[src/rtl/pim_matmul_agu.sv]
// Address generator for the PIM matrix-multiply engine: walks C = A x B.
// Define PIM_AGU_ALIGN_CHECK_EN to reject commands with misaligned bases.
module pim_matmul_agu #(
    parameter int ADDR_W     = 32,
    parameter int ELEM_BYTES = 4,
    parameter int SIZE_W     = 3
) (
    input  logic              clk,
    input  logic              rst_n,
    input  logic              cmd_valid,
    output logic              cmd_ready,
    input  logic [ADDR_W-1:0] src1_addr,
    input  logic [ADDR_W-1:0] src2_addr,
    input  logic [ADDR_W-1:0] dst_addr,
    input  logic [SIZE_W-1:0] matrix_size,
    output logic              rd_valid,
    input  logic              rd_ready,
    output logic [ADDR_W-1:0] rd_addr_a,
    output logic [ADDR_W-1:0] rd_addr_b,
    output logic              rd_first,
    output logic              rd_last,
    output logic              wr_valid,
    input  logic              wr_ready,
    output logic [ADDR_W-1:0] wr_addr,
    output logic              busy,
    output logic              done,
    output logic              err
);

    localparam int SHIFT = $clog2(ELEM_BYTES);
    localparam int IW    = 2 * SIZE_W + 1;

    typedef enum logic [1:0] {
        S_IDLE,
        S_READ,
        S_WRITE,
        S_DONE
    } state_t;

    state_t r_state;
    state_t w_state_nxt;

    logic [ADDR_W-1:0] r_src1;
    logic [ADDR_W-1:0] r_src2;
    logic [ADDR_W-1:0] r_dst;
    logic [SIZE_W-1:0] r_nm1;
    logic [SIZE_W-1:0] r_i;
    logic [SIZE_W-1:0] r_j;
    logic [SIZE_W-1:0] r_k;
    logic [ADDR_W-1:0] r_addr_a;
    logic [ADDR_W-1:0] r_addr_b;
    logic [ADDR_W-1:0] r_addr_w;

    logic              w_accept;
    logic              w_misalign;
    logic              w_start;
    logic              w_rd_hs;
    logic              w_wr_hs;
    logic              w_k_last;
    logic              w_j_last;
    logic              w_i_last;
    logic              w_load;

    logic [ADDR_W-1:0] w_src1_nxt;
    logic [ADDR_W-1:0] w_src2_nxt;
    logic [ADDR_W-1:0] w_dst_nxt;
    logic [SIZE_W-1:0] w_nm1_nxt;
    logic [SIZE_W-1:0] w_i_nxt;
    logic [SIZE_W-1:0] w_j_nxt;
    logic [SIZE_W-1:0] w_k_nxt;
    logic [SIZE_W:0]   w_n;
    logic [IW-1:0]     w_idx_a;
    logic [IW-1:0]     w_idx_b;
    logic [IW-1:0]     w_idx_c;
    logic [ADDR_W-1:0] w_addr_a_nxt;
    logic [ADDR_W-1:0] w_addr_b_nxt;
    logic [ADDR_W-1:0] w_addr_w_nxt;

    assign w_accept = cmd_valid && (r_state == S_IDLE);
    assign w_rd_hs  = (r_state == S_READ) && rd_ready;
    assign w_wr_hs  = (r_state == S_WRITE) && wr_ready;
    assign w_k_last = (r_k == r_nm1);
    assign w_j_last = (r_j == r_nm1);
    assign w_i_last = (r_i == r_nm1);

`ifdef PIM_AGU_ALIGN_CHECK_EN
    localparam logic [ADDR_W-1:0] LOW_MASK = ADDR_W'(ELEM_BYTES - 1);

    logic r_err;

    assign w_misalign = |((src1_addr | src2_addr | dst_addr) & LOW_MASK);

    always_ff @(posedge clk or negedge rst_n) begin
        if (!rst_n) begin
            r_err <= 1'b0;
        end else begin
            r_err <= w_accept && w_misalign;
        end
    end

    assign err = r_err;
`else
    assign w_misalign = 1'b0;
    assign err        = 1'b0;
`endif

    assign w_start = w_accept && !w_misalign;
    assign w_load  = w_start || w_rd_hs || w_wr_hs;

    always_ff @(posedge clk or negedge rst_n) begin
        if (!rst_n) begin
            r_state <= S_IDLE;
        end else begin
            r_state <= w_state_nxt;
        end
    end

    always_comb begin
        w_state_nxt = r_state;
        unique case (r_state)
            S_IDLE: begin
                if (w_start) begin
                    w_state_nxt = S_READ;
                end
            end
            S_READ: begin
                if (w_rd_hs && w_k_last) begin
                    w_state_nxt = S_WRITE;
                end
            end
            S_WRITE: begin
                if (w_wr_hs) begin
                    w_state_nxt = (w_i_last && w_j_last) ? S_DONE : S_READ;
                end
            end
            S_DONE: begin
                w_state_nxt = S_IDLE;
            end
            default: begin
                w_state_nxt = S_IDLE;
            end
        endcase
    end

    always_comb begin
        cmd_ready = 1'b0;
        busy      = 1'b1;
        rd_valid  = 1'b0;
        wr_valid  = 1'b0;
        done      = 1'b0;
        unique case (r_state)
            S_IDLE: begin
                cmd_ready = 1'b1;
                busy      = 1'b0;
            end
            S_READ: begin
                rd_valid = 1'b1;
            end
            S_WRITE: begin
                wr_valid = 1'b1;
            end
            S_DONE: begin
                done = 1'b1;
            end
            default: begin
                busy = 1'b0;
            end
        endcase
    end

    assign rd_first  = rd_valid && (r_k == '0);
    assign rd_last   = rd_valid && w_k_last;
    assign rd_addr_a = r_addr_a;
    assign rd_addr_b = r_addr_b;
    assign wr_addr   = r_addr_w;

    // Indices/bases for the beat that follows the current handshake
    always_comb begin
        w_src1_nxt = r_src1;
        w_src2_nxt = r_src2;
        w_dst_nxt  = r_dst;
        w_nm1_nxt  = r_nm1;
        w_i_nxt    = r_i;
        w_j_nxt    = r_j;
        w_k_nxt    = r_k;
        if (w_start) begin
            w_src1_nxt = src1_addr;
            w_src2_nxt = src2_addr;
            w_dst_nxt  = dst_addr;
            w_nm1_nxt  = matrix_size;
            w_i_nxt    = '0;
            w_j_nxt    = '0;
            w_k_nxt    = '0;
        end else if (w_rd_hs) begin
            if (!w_k_last) begin
                w_k_nxt = r_k + 1'b1;
            end
        end else if (w_wr_hs) begin
            w_k_nxt = '0;
            if (!w_j_last) begin
                w_j_nxt = r_j + 1'b1;
            end else begin
                w_j_nxt = '0;
                if (!w_i_last) begin
                    w_i_nxt = r_i + 1'b1;
                end
            end
        end
    end

    assign w_n     = {1'b0, w_nm1_nxt} + (SIZE_W + 1)'(1);
    assign w_idx_a = IW'(w_i_nxt) * IW'(w_n) + IW'(w_k_nxt);
    assign w_idx_b = IW'(w_k_nxt) * IW'(w_n) + IW'(w_j_nxt);
    assign w_idx_c = IW'(w_i_nxt) * IW'(w_n) + IW'(w_j_nxt);

    assign w_addr_a_nxt = w_src1_nxt + (ADDR_W'(w_idx_a) << SHIFT);
    assign w_addr_b_nxt = w_src2_nxt + (ADDR_W'(w_idx_b) << SHIFT);
    assign w_addr_w_nxt = w_dst_nxt + (ADDR_W'(w_idx_c) << SHIFT);

    always_ff @(posedge clk or negedge rst_n) begin
        if (!rst_n) begin
            r_src1   <= '0;
            r_src2   <= '0;
            r_dst    <= '0;
            r_nm1    <= '0;
            r_i      <= '0;
            r_j      <= '0;
            r_k      <= '0;
            r_addr_a <= '0;
            r_addr_b <= '0;
            r_addr_w <= '0;
        end else if (w_load) begin
            r_src1   <= w_src1_nxt;
            r_src2   <= w_src2_nxt;
            r_dst    <= w_dst_nxt;
            r_nm1    <= w_nm1_nxt;
            r_i      <= w_i_nxt;
            r_j      <= w_j_nxt;
            r_k      <= w_k_nxt;
            r_addr_a <= w_addr_a_nxt;
            r_addr_b <= w_addr_b_nxt;
            r_addr_w <= w_addr_w_nxt;
        end
    end

endmodule

[config.mk]
export PLATFORM = ihp-sg13g2
export DESIGN_NAME = pim_matmul_agu
export DESIGN_NICKNAME = d
export VERILOG_FILES = /design/src/rtl/pim_matmul_agu.sv
export SDC_FILE = /design/constraint.sdc
export NUM_CORES = 1
export LEC_CHECK = 0
export ABC_CLOCK_PERIOD_IN_PS = 2820
export BUFFER_PORTS_ARGS = -buffer_cell sg13g2_buf_2
export CORE_UTILIZATION = 53
export CTS_BUF_LIST = sg13g2_buf_2 sg13g2_buf_4 sg13g2_buf_8
export DETAILED_ROUTE_END_ITERATION = 16
export GPL_ROUTABILITY_DRIVEN = 0
export PLACE_DENSITY = 0.87
export SLEW_MARGIN = 25
export SYNTH_ARGS = -nofsm -noshare
export SYNTH_HDL_FRONTEND = slang
export SYNTH_SLANG_ARGS = --single-unit
[constraint.sdc]
create_clock -name clk -period 2.82 [get_ports clk]
set_input_delay 0.282 -clock clk [delete_from_list [all_inputs] [get_ports clk]]
set_output_delay 0.282 -clock clk [all_outputs]
set_load 0.01 [all_outputs]
== Word-level counts from Yosys, hierarchy flattened ==
Cells that the tools add are included.
Cells by class
  $add $sub $neg: 10
  $mul: 2
  equality and inequality tests: 9
  muxes and demuxes: 27
  reduce and logical (&&, ||, !) cells: 12
Operators with widths (number)
  $add A32 B9 Y32: 3
  $mux W32: 3
  $mux W3: 14
  $add A7 B3 Y7: 3
  $mul A3 B4 Y7: 2
  $add A3 B1 Y3 const B: 3
  $eq A3 B3 Y1: 3
  $mux W2: 4
  $pmux W2 S4: 1
  $logic_and A1 B1 Y1: 7
  $mux W1: 5
  $add A3 B1 Y4 const B: 1
  $eq A2 B2 Y1 const B: 2
  $ne A2 B2 Y1 const B: 2
  $logic_not A3 Y1: 1
  $reduce_and A3 Y1: 1
  $eq A2 B1 Y1 const B: 1
  $logic_not A2 Y1: 1
  $logic_or A1 B1 Y1: 2
  $ne A2 B1 Y1 const B: 1
Storage, ports and cells
  bits in registers: 206
  input bits: 104
  output and inout port bits: 104
  word-level logic and storage cells: 71

== Logic depth before layout (Yosys ltp) ==
Gate-level depths: netlist (run 1).
  depth after elaboration: 9
  depth in mapped cells: 23
  mapped depth without buffers: 17

== Worst setup path before layout (run 1) ==
OpenSTA, ideal clock, no wires.
  kind: register to register
  from: register r_nm1[2]
  to: register r_addr_a[28], in the netlist rd_addr_a[28]
  library setup time: 128 ps
  arrival: 2829 ps
  data required time: 2692 ps
  slack: -137 ps
  stages on the path, launching flop included: 20
  path buffers: 4
  clock period less this slack: 2957 ps
  cells stage by stage: dfrbpq_1 buf_8 xor2_1 or3_1 buf_4 nor4_2 xnor2_1 nand2_2 mux2_1 a221oi_1 or2_1 buf_8 xor2_1 a221oi_1 o21ai_1 nand4_1 buf_4 nor4_2 xnor2_1 a21oi_1
On the way
  longest elaborated chain between the ends: 9
  elaborated cells on any way between the ends: 16
  those cells by class: add/sub: 3; mul: 1; eq/ne: 3; mux: 9
Ends and longest elaborated chain
  start: declaration: line 46  | logic [SIZE_W-1:0] r_nm1;
  start signal: assignment: line 236  | r_nm1 <= w_nm1_nxt;
  $eq A3 B3 Y1: line 84  | assign w_i_last = (r_i == r_nm1);
  $mux W3: line 204  | if (!w_i_last) begin
  $mux W3: line 200  | if (!w_j_last) begin
  $mux W3: line 198  | end else if (w_wr_hs) begin
  $mux W3: line 194  | end else if (w_rd_hs) begin
  $mux W3: line 186  | if (w_start) begin
  $mul A3 B4 Y7: line 212  | assign w_idx_a = IW'(w_i_nxt) * IW'(w_n) + IW'(w_k_nxt);
  $add A7 B3 Y7 *: line 212
  $add A32 B9 Y32 *: line 216  | assign w_addr_a_nxt = w_src1_nxt + (ADDR_W'(w_idx_a) << SHIFT);
  end signal: assignment: line 240  | r_addr_a <= w_addr_a_nxt;
  end: declaration: line 50  | logic [ADDR_W-1:0] r_addr_a;
Mark *: on every way between the ends. The rest lies on a longest branch, timed or not.
A chain may end at the register's enable or synchronous reset.

== Worst setup path after layout (run 1) ==
  from: register r_nm1[1]
  to: register r_addr_a[25], in the netlist rd_addr_a[25]
The elaborated chain is that of the path after synthesis.

==> qor.log, run 1 <==
[outcome] run status complete, but fails checks
[outcome] violations in the final reports max-fanout violations, negative setup slack
[cts] CTS max path bufs 3
[placed_design] half-perimeter wire length after placement 41.9 mm
[routing] wl on Metal2 27.3 mm
[synth] count of unique library cells instantiated by Yosys 33
[routing] vias per inst 6.39
[floorplanning] Die X-Extent 236 µm
[routing] number of vias after detailed routing 12,200
[power] Switch Pwr 5.33 mW
[floorplanning] effective utilization at floorplan 54.3%
[synth] sequential share of the synthesized area 45.8%
[sta] tightest slew margin relative to the limit 86.6%
[floorplanning] number of tap cells inserted 0
[routing] post-route DRC violation count 0
[routing] detailed-route wire length 55.8 mm
[global_route] number of global-route vias before repair 12,000
[power] part of the power in combinational logic 46.5%
[cells_and_area] # diodes 0
[floorplanning] Die ar. 55,700 µm²
[routing] DRC violation total after the first TritonRoute iteration 954
[floorplanning] floorplan core area 39,400 µm²
[sta] Least-Margin Pin Slew 0.335 ns
[sta] worst-case hold slack 0.168 ns
[cts] Root Buffer sg13g2_buf_8
[routing] remaining number of nets flagged by the antenna check after routing 0
[power] Flop pwr share 39.9%
[critical_path] CP endpoint kind flop
[critical_path] Critical Path Fanout Max 7
[sta] worst setup skew after layout 0.00832 ns
[global_route] GRT Resource Usage Total 12.7%
[critical_path] Critical Setup Path Class flop to flop
[cells_and_area] most used cells in the layout excluding fill and tap cells sg13g2_buf_1 (358), sg13g2_buf_2 (272), sg13g2_dfrbpq_1 (195)
[critical_path] category of the worst setup path launch point flop
[cts] number of CTS-inserted buffers 49
[power] portion of total power attributed to the clock network 13.6%
[floorplanning] floorplan row count 52
[global_route] initial antenna violation count 0
[cells_and_area] share of cells above drive strength 1 23.1%
[sta] post-layout min period 3.15 ns
[sta] post-route setup slack -0.331 ns
[synth] average size of a mapped cell 16.4 µm²
[cts] clock tree sinks 200
[cells_and_area] layout overhead on the synthesized area 29.5%
[power] Sw Share 34.2%
[critical_path] worst endpoint data arrival time 3.33 ns
[sta] final count of pins violating max slew 0
[cells_and_area] net count reported at finish 2,011
[routing] routed wl Metal3 23.6 mm
[critical_path] Data required, critical path 3.00 ns
[sta] fin crit share 112%
[global_route] wire length of the first global-routing pass 82.9 mm
[synth] flip-flop and latch count after synthesis 200
[cts] maximum level of the CTS H-tree 5
[routing] DR pass1 iterations 5
[floorplanning] chip height 236 µm
[floorplanning] Top Ports 208
[sta] final-report setup violation count 72
[sta] count of endpoints failing hold in the final timing report 0
[worst_hold_path] path category of the worst min-delay check primary input to flop
[synth] Ys Warns 1
[power] Leakage Power 953 nW
[placed_design] number of port buffers 206
[routing] Routed wire per std cell 29.2 µm
[power] peak ir drop on the vdd network 10.5 mV
[power] Int Pwr 10.2 mW
[flow_run] max-capacitance violation count 0
[synth] synthesized instance count 1,309
[cts] CTS clk-pin slew, worst paths 0.03 ns
[global_route] global route overflow 0
[cts] hold buffer count at CTS 0
[cells_and_area] most common library cell in the layout ignoring fill and taps sg13g2_buf_1
[sta] RSZ-0062 raised after global routing yes
[sta] number of max-fanout violations in the final report 1
[cells_and_area] core occupancy in the finished layout 70.3%
[synth] syn_nets 1,413
[global_route] largest net degree at the start of global routing 17
[power] PwrDens 562 nW/µm²
[routing] amount of wire on Metal4 after detailed routing 4.94 mm
[sta] peak clock frequency supported by timing 317 MHz
[sta] total negative setup slack -14.69 ns
[synth] post-synthesis cell area 21,400 µm²
[cts] clock latency on the worst-skew pair 0.31 ns
[cts] TritonCTS clock tree built
-- power by group through the flow --
stage	combinational [mW]	clock (mW)	sequential, mW
after floorplan	3.99	0	6.22
after global routing	7.84	2.24	6.31
after CTS	6.82	2.12	6.22
after detailed placement	6.49	0	6.24
after global placement	6.27	0	6.19
final	7.25	2.11	6.22
-- area by class of cell --
cell class	count	area (µm²)
Clock buffer	49	1160
Timing Repair Buffer	655	5580
Multi-Input combinational cell	952	10900
Clock inverter	8	43.5
Tie cell	1	7.26
Fill cell	1697	11700
Sequential cell	200	9810
Inverter	48	267
-- metal layers --
layer	vias up	share of wire, %	global-route usage, %
Metal1	5865	-	-
Metal2	5674	49	31.2
Metal3	670	42	19.2
Metal4	7	8.8	1.74
Metal5	-	0.057	0
-- through the flow --
step | power (mW) | cells | setup slack (ns) | cell area [µm²]
2_1_floorplan | 10.2 | 1309 | -0.102 | 21500
3_3_place_gp | 12.5 | 1765 | -0.174 | 25200
3_5_place_dp | 12.7 | 1765 | -0.277 | 25200
4_1_cts | 15.2 | 1875 | -0.109 | 27200
5_1_grt | 16.4 | 1913 | -0.495 | 27700
6_report | 15.6 | 1913 | -0.331 | 27700
-- synth_stat cells (all sizes together) --
master	number	area share, %
and2	36	1.5
buf	108	4.3
nand3	43	1.8
o21ai	65	2.8
nand4	21	1.1
nor2b	11	0.47
nor2	121	4.1
nor3	43	1.9
or3	9	0.53
inv	48	1.2
nand2	101	3.4
nor4	22	1.4
tielo	1	0.034
a221oi	21	1.4
xnor2	96	6.5
nand2b	16	0.68
nand3b	12	0.71
and3	10	0.59
a22oi	14	0.71
a21oi	129	5.5
a21o	21	1.2
mux2	100	8.5
or4	6	0.41
and4	9	0.61
or2	13	0.55
dfrbpq	200	46
xor2	33	2.2
-- cell families (layout without fill, tap and decap cells) --
logic type	Yosys count	count (layout)	share of synthesized area, %
buf+inv	156	760	5.53
simple gates	473	473	19.8
mux	100	100	8.48
compound gates	250	250	11.6
other cells	1	1	0.0339
flops	200	200	45.8
xor+xnor	129	129	8.75
-- state kept, by name, indices dropped and copies added (netlist names), 30 cells and up --
name / count
r_src1: 30
r_dst: 30
wr_addr: 32
r_src2: 32
rd_addr_a: 32
rd_addr_b: 30
-- critical path, cell delays in order (launching register included) --
cell and delay [ns]:
sg13g2_dfrbpq_2 0.20, sg13g2_xor2_1 0.11, sg13g2_or3_1 0.20, sg13g2_buf_2 0.10, sg13g2_nor3_2 0.11, sg13g2_xnor2_1 0.15
sg13g2_buf_1 0.10, sg13g2_buf_2 0.09, sg13g2_buf_1 0.10, sg13g2_buf_1 0.07, sg13g2_a21oi_1 0.07, sg13g2_o21ai_1 0.12
sg13g2_nand2_1 0.13, sg13g2_a22oi_1 0.18, sg13g2_xor2_1 0.17, sg13g2_buf_2 0.12, sg13g2_o21ai_1 0.09, sg13g2_o21ai_1 0.11
sg13g2_buf_2 0.12, sg13g2_nand4_1 0.13, sg13g2_buf_4 0.13, sg13g2_buf_4 0.08, sg13g2_buf_1 0.07, sg13g2_o21ai_1 0.10
sg13g2_nand2b_1 0.08, sg13g2_a21oi_1 0.08
-- final timing paths --
kind                                         from                   endpoint  slack [ns]  cells past startpoint
max in group asynchronous                   rst_n    wr_addr[29]$_DFFE_PN0P_        1.67                      5
min reg2reg                wr_addr[4]$_DFFE_PN0P_     wr_addr[4]$_DFFE_PN0P_        0.29                      2
max reg2reg                  r_nm1[1]$_DFFE_PN0P_  rd_addr_a[25]$_DFFE_PN0P_       -0.33                     25
max                          r_nm1[1]$_DFFE_PN0P_  rd_addr_a[25]$_DFFE_PN0P_       -0.33                     25
min in group asynchronous                   rst_n   rd_addr_b[5]$_DFFE_PN0P_        0.24                      1
min                                  src2_addr[0]      r_src2[0]$_DFFE_PN0P_        0.17                      2
-- what timing repair did --
| action | 4_1_cts | 5_1_grt |
|---|---|---|
| gates resized for setup | 66 | 50 |
| pin swaps | 61 | 64 |
| cloned | 0 | 0 |
| setup buffers | 53 | 39 |
| endpoints found under the setup margin | 71 | 78 |
Power figures use the tool's default switching activity.
==> run 2, diff against run 1 <==
--- a/config.mk
+++ b/config.mk
@@ -11,7 +11,7 @@
 export CTS_BUF_LIST = sg13g2_buf_2 sg13g2_buf_4 sg13g2_buf_8
 export DETAILED_ROUTE_END_ITERATION = 16
 export GPL_ROUTABILITY_DRIVEN = 0
-export PLACE_DENSITY = 0.87
+export PLACE_DENSITY = 0.91
 export SLEW_MARGIN = 25
 export SYNTH_ARGS = -nofsm -noshare
 export SYNTH_HDL_FRONTEND = slang
==> qor.log, run 2 (synthesized netlist as in run 1, its figures left out) <==
[outcome] run status complete, but fails checks [unchanged]
[outcome] violations in the final reports max-fanout violations, negative setup slack [unchanged]
[critical_path] capture point of the critical path rd_addr_b[16]$_DFFE_PN0P_ [was rd_addr_a[25]$_DFFE_PN0P_]
[power] PwrDens 573 nW/µm² [was 562 nW/µm²]
[cells_and_area] layout overhead on the synthesized area 30.5% [was 29.5%]
[cts] maximum level of the CTS H-tree 5 [unchanged]
[routing] number of vias after detailed routing 13,100 [was 12,200]
[critical_path] Register-to-Register Path Depth 22 [was 25]
[sta] number of max-fanout violations in the final report 1 [unchanged]
[floorplanning] chip height 236 µm [unchanged]
[cts] clock latency on the worst-skew pair 0.31 ns [about the same]
[sta] RSZ-0062 raised after global routing yes [unchanged]
[floorplanning] floorplan core area 39,400 µm² [unchanged]
[floorplanning] number of tap cells inserted 0 [unchanged]
[flow_run] max-capacitance violation count 0 [unchanged]
[critical_path] largest delay contributor family on the critical path simple AND/OR/NAND/NOR gates [was buffers and inverters]
[critical_path] Critical Path Fanout Max 6 [was 7]
[critical_path] Data required, critical path 2.99 ns [was 3.00 ns]
[routing] remaining number of nets flagged by the antenna check after routing 0 [unchanged]
[global_route] initial antenna violation count 0 [unchanged]
[global_route] GRT Resource Usage Total 13.7% [was 12.7%]
[routing] routed wl Metal3 24.3 mm [was 23.6 mm]
[global_route] wire length of the first global-routing pass 88.7 mm [was 82.9 mm]
[sta] total negative setup slack -20.01 ns [was -14.69 ns]
[sta] peak clock frequency supported by timing 310 MHz [was 317 MHz]
[sta] worst setup skew after layout 0.0125 ns [was 0.00832 ns]
[worst_hold_path] path category of the worst min-delay check primary input to flop [unchanged]
[worst_hold_path] HP Start src1_addr[0] [was src2_addr[0]]
[sta] count of endpoints failing hold in the final timing report 0 [unchanged]
[power] post-layout total power 16.0 mW [was 15.6 mW]
[cells_and_area] area of all placed cells without fillers 27,900 µm² [was 27,700 µm²]
[routing] post-route DRC violation count 0 [unchanged]
[cts] CTS clk-pin slew, worst paths 0.03 ns [about the same]
[global_route] number of global-route vias before repair 12,400 [was 12,000]
[routing] Routed wire per std cell 31.6 µm [was 29.2 µm]
[critical_path] highest-delay cell along the critical path sg13g2_nor4_2 [was sg13g2_dfrbpq_2]
[critical_path] category of the worst setup path launch point flop [unchanged]
[power] peak ir drop on the vdd network 10.5 mV [about the same]
[cts] Root Buffer sg13g2_buf_8 [unchanged]
[floorplanning] Die X-Extent 236 µm [unchanged]
[cts] number of CTS-inserted buffers 49 [unchanged]
[sta] tightest slew margin relative to the limit 88.1% [was 86.6%]
[routing] DR pass1 iterations 5 [unchanged]
[floorplanning] Top Ports 208 [unchanged]
[placed_design] cell area after placement 25,200 µm² [about the same]
[sta] final-report setup violation count 75 [was 72]
[cells_and_area] net count reported at finish 2,042 [was 2,011]
[floorplanning] effective utilization at floorplan 54.3% [unchanged]
[sta] post-layout min period 3.22 ns [was 3.15 ns]
[critical_path] CP endpoint kind flop [unchanged]
[cells_and_area] most used cells in the layout excluding fill and tap cells sg13g2_buf_1 (385), sg13g2_buf_2 (278), sg13g2_dfrbpq_1 (193) [was sg13g2_buf_1 (358), sg13g2_buf_2 (272), sg13g2_dfrbpq_1 (195)]
[cells_and_area] most common library cell in the layout ignoring fill and taps sg13g2_buf_1 [unchanged]
[critical_path] Bufs and invs on worst path 7 [was 10]
[sta] post-route setup slack -0.402 ns [was -0.331 ns]
[critical_path] Crit. path cell count 22 [was 25]
[critical_path] reg-to-reg critical path endpoint rd_addr_b[16]$_DFFE_PN0P_ [was rd_addr_a[25]$_DFFE_PN0P_]
[critical_path] setup slack of the most critical reg-to-reg path -0.40 ns [was -0.33 ns]
[routing] wl on Metal2 29.1 mm [was 27.3 mm]
[sta] final count of pins violating max slew 0 [unchanged]
[cts] clock tree sinks 200 [unchanged]
[placed_design] half-perimeter wire length after placement 42.5 mm [was 41.9 mm]
[cts] TritonCTS clock tree built [unchanged]
[critical_path] critical path launch point r_nm1[2]$_DFFE_PN0P_ [was r_nm1[1]$_DFFE_PN0P_]
[floorplanning] floorplan row count 52 [unchanged]
[sta] Least-Margin Pin Slew 0.299 ns [was 0.335 ns]
[critical_path] Critical Setup Path Class flop to flop [unchanged]
[global_route] largest net degree at the start of global routing 17 [unchanged]
[cts] CTS max path bufs 3 [unchanged]
[cells_and_area] # diodes 0 [unchanged]
[critical_path] largest stage delay on the critical path 0.21 ns [was 0.20 ns]
[critical_path] worst endpoint data arrival time 3.39 ns [was 3.33 ns]
[cells_and_area] share of cells above drive strength 1 23.3% [was 23.1%]
[cells_and_area] core occupancy in the finished layout 70.8% [was 70.3%]
[power] Leakage Power 961 nW [was 953 nW]
[routing] DRC violation total after the first TritonRoute iteration 1,445 [was 954]
[sta] fin crit share 114% [was 112%]
[placed_design] number of port buffers 206 [unchanged]
[routing] detailed-route wire length 61.4 mm [was 55.8 mm]
[routing] amount of wire on Metal4 after detailed routing 7.88 mm [was 4.94 mm]
[global_route] global route overflow 0 [unchanged]
[critical_path] cells along the critical path buf_1, xnor2_1, nand3_1, buf_2, buf_2, a21oi_2, o21ai_1, xnor2_1, buf_2, xnor2_1, nor2_2, nor2_2, buf_1, mux2_1, nor4_2, nand3_1, a221oi_1, buf_2, buf_8, nor3_1, xnor2_1, o21ai_1
[critical_path] Worst R2R Start r_nm1[2]$_DFFE_PN0P_ [was r_nm1[1]$_DFFE_PN0P_]
[routing] vias per inst 6.73 [was 6.39]
[floorplanning] Die ar. 55,700 µm² [unchanged]
==> run 2: layer usage <==
layer   vias up  part of all wire (%)  GRT usage, %
Metal1     5915                     -             -
Metal2     6052                    47          34.5
Metal3     1083                    40          19.4
Metal4       37                    13          2.65
Metal5        -                  0.19             0
==> run 2: what timing repair did <==
action	in CTS	in global routing
hold buffers	0	0
pin swaps	88	91
gates resized for setup	83	54
setup endpoints to repair	72	79
setup buffers	69	49
==> run 2: power by group <==
part           switching, mW  internal (mW)  total [mW]
combinational           4.32           3.30        7.62
clock                  0.859           1.28        2.14
sequential             0.453           5.79        6.25
==> run 2: worst min path at each step <==
| stage | to | cells after the start |
|---|---|---|
| 2_1_floorplan | rd_addr_b[29]$_DFFE_PN0P_ | 2 |
| 5_1_grt | rd_addr_a[0]$_DFFE_PN0P_ | 2 |
| 4_1_cts | rd_addr_a[0]$_DFFE_PN0P_ | 2 |
| 6_report | rd_addr_a[0]$_DFFE_PN0P_ | 2 |
| 3_3_place_gp | wr_addr[10]$_DFFE_PN0P_ | 2 |
| 3_5_place_dp | wr_addr[10]$_DFFE_PN0P_ | 2 |
==> run 2: final cells by class <==
cell class	instances	area, µm²
sequential	200	9810
multi-input combinational	952	10900
clock inverter	8	43.5
inverter	48	265
fill	1594	11500
timing repair buffer	686	5800
clock buffer	49	1160
tie	1	7.26
==> run 2: per-stage QoR <==
| stage | worst slack [ns] | hold WS [ns] | std cells |
|---|---|---|---|
| detailed placement | -0.315 | 0.275 | 1774 |
| CTS | -0.107 | 0.149 | 1898 |
| finish | -0.402 | 0.178 | 1944 |
| global placement | -0.129 | 0.271 | 1774 |
| global route | -0.546 | 0.141 | 1944 |
| floorplan | -0.102 | 0.287 | 1309 |
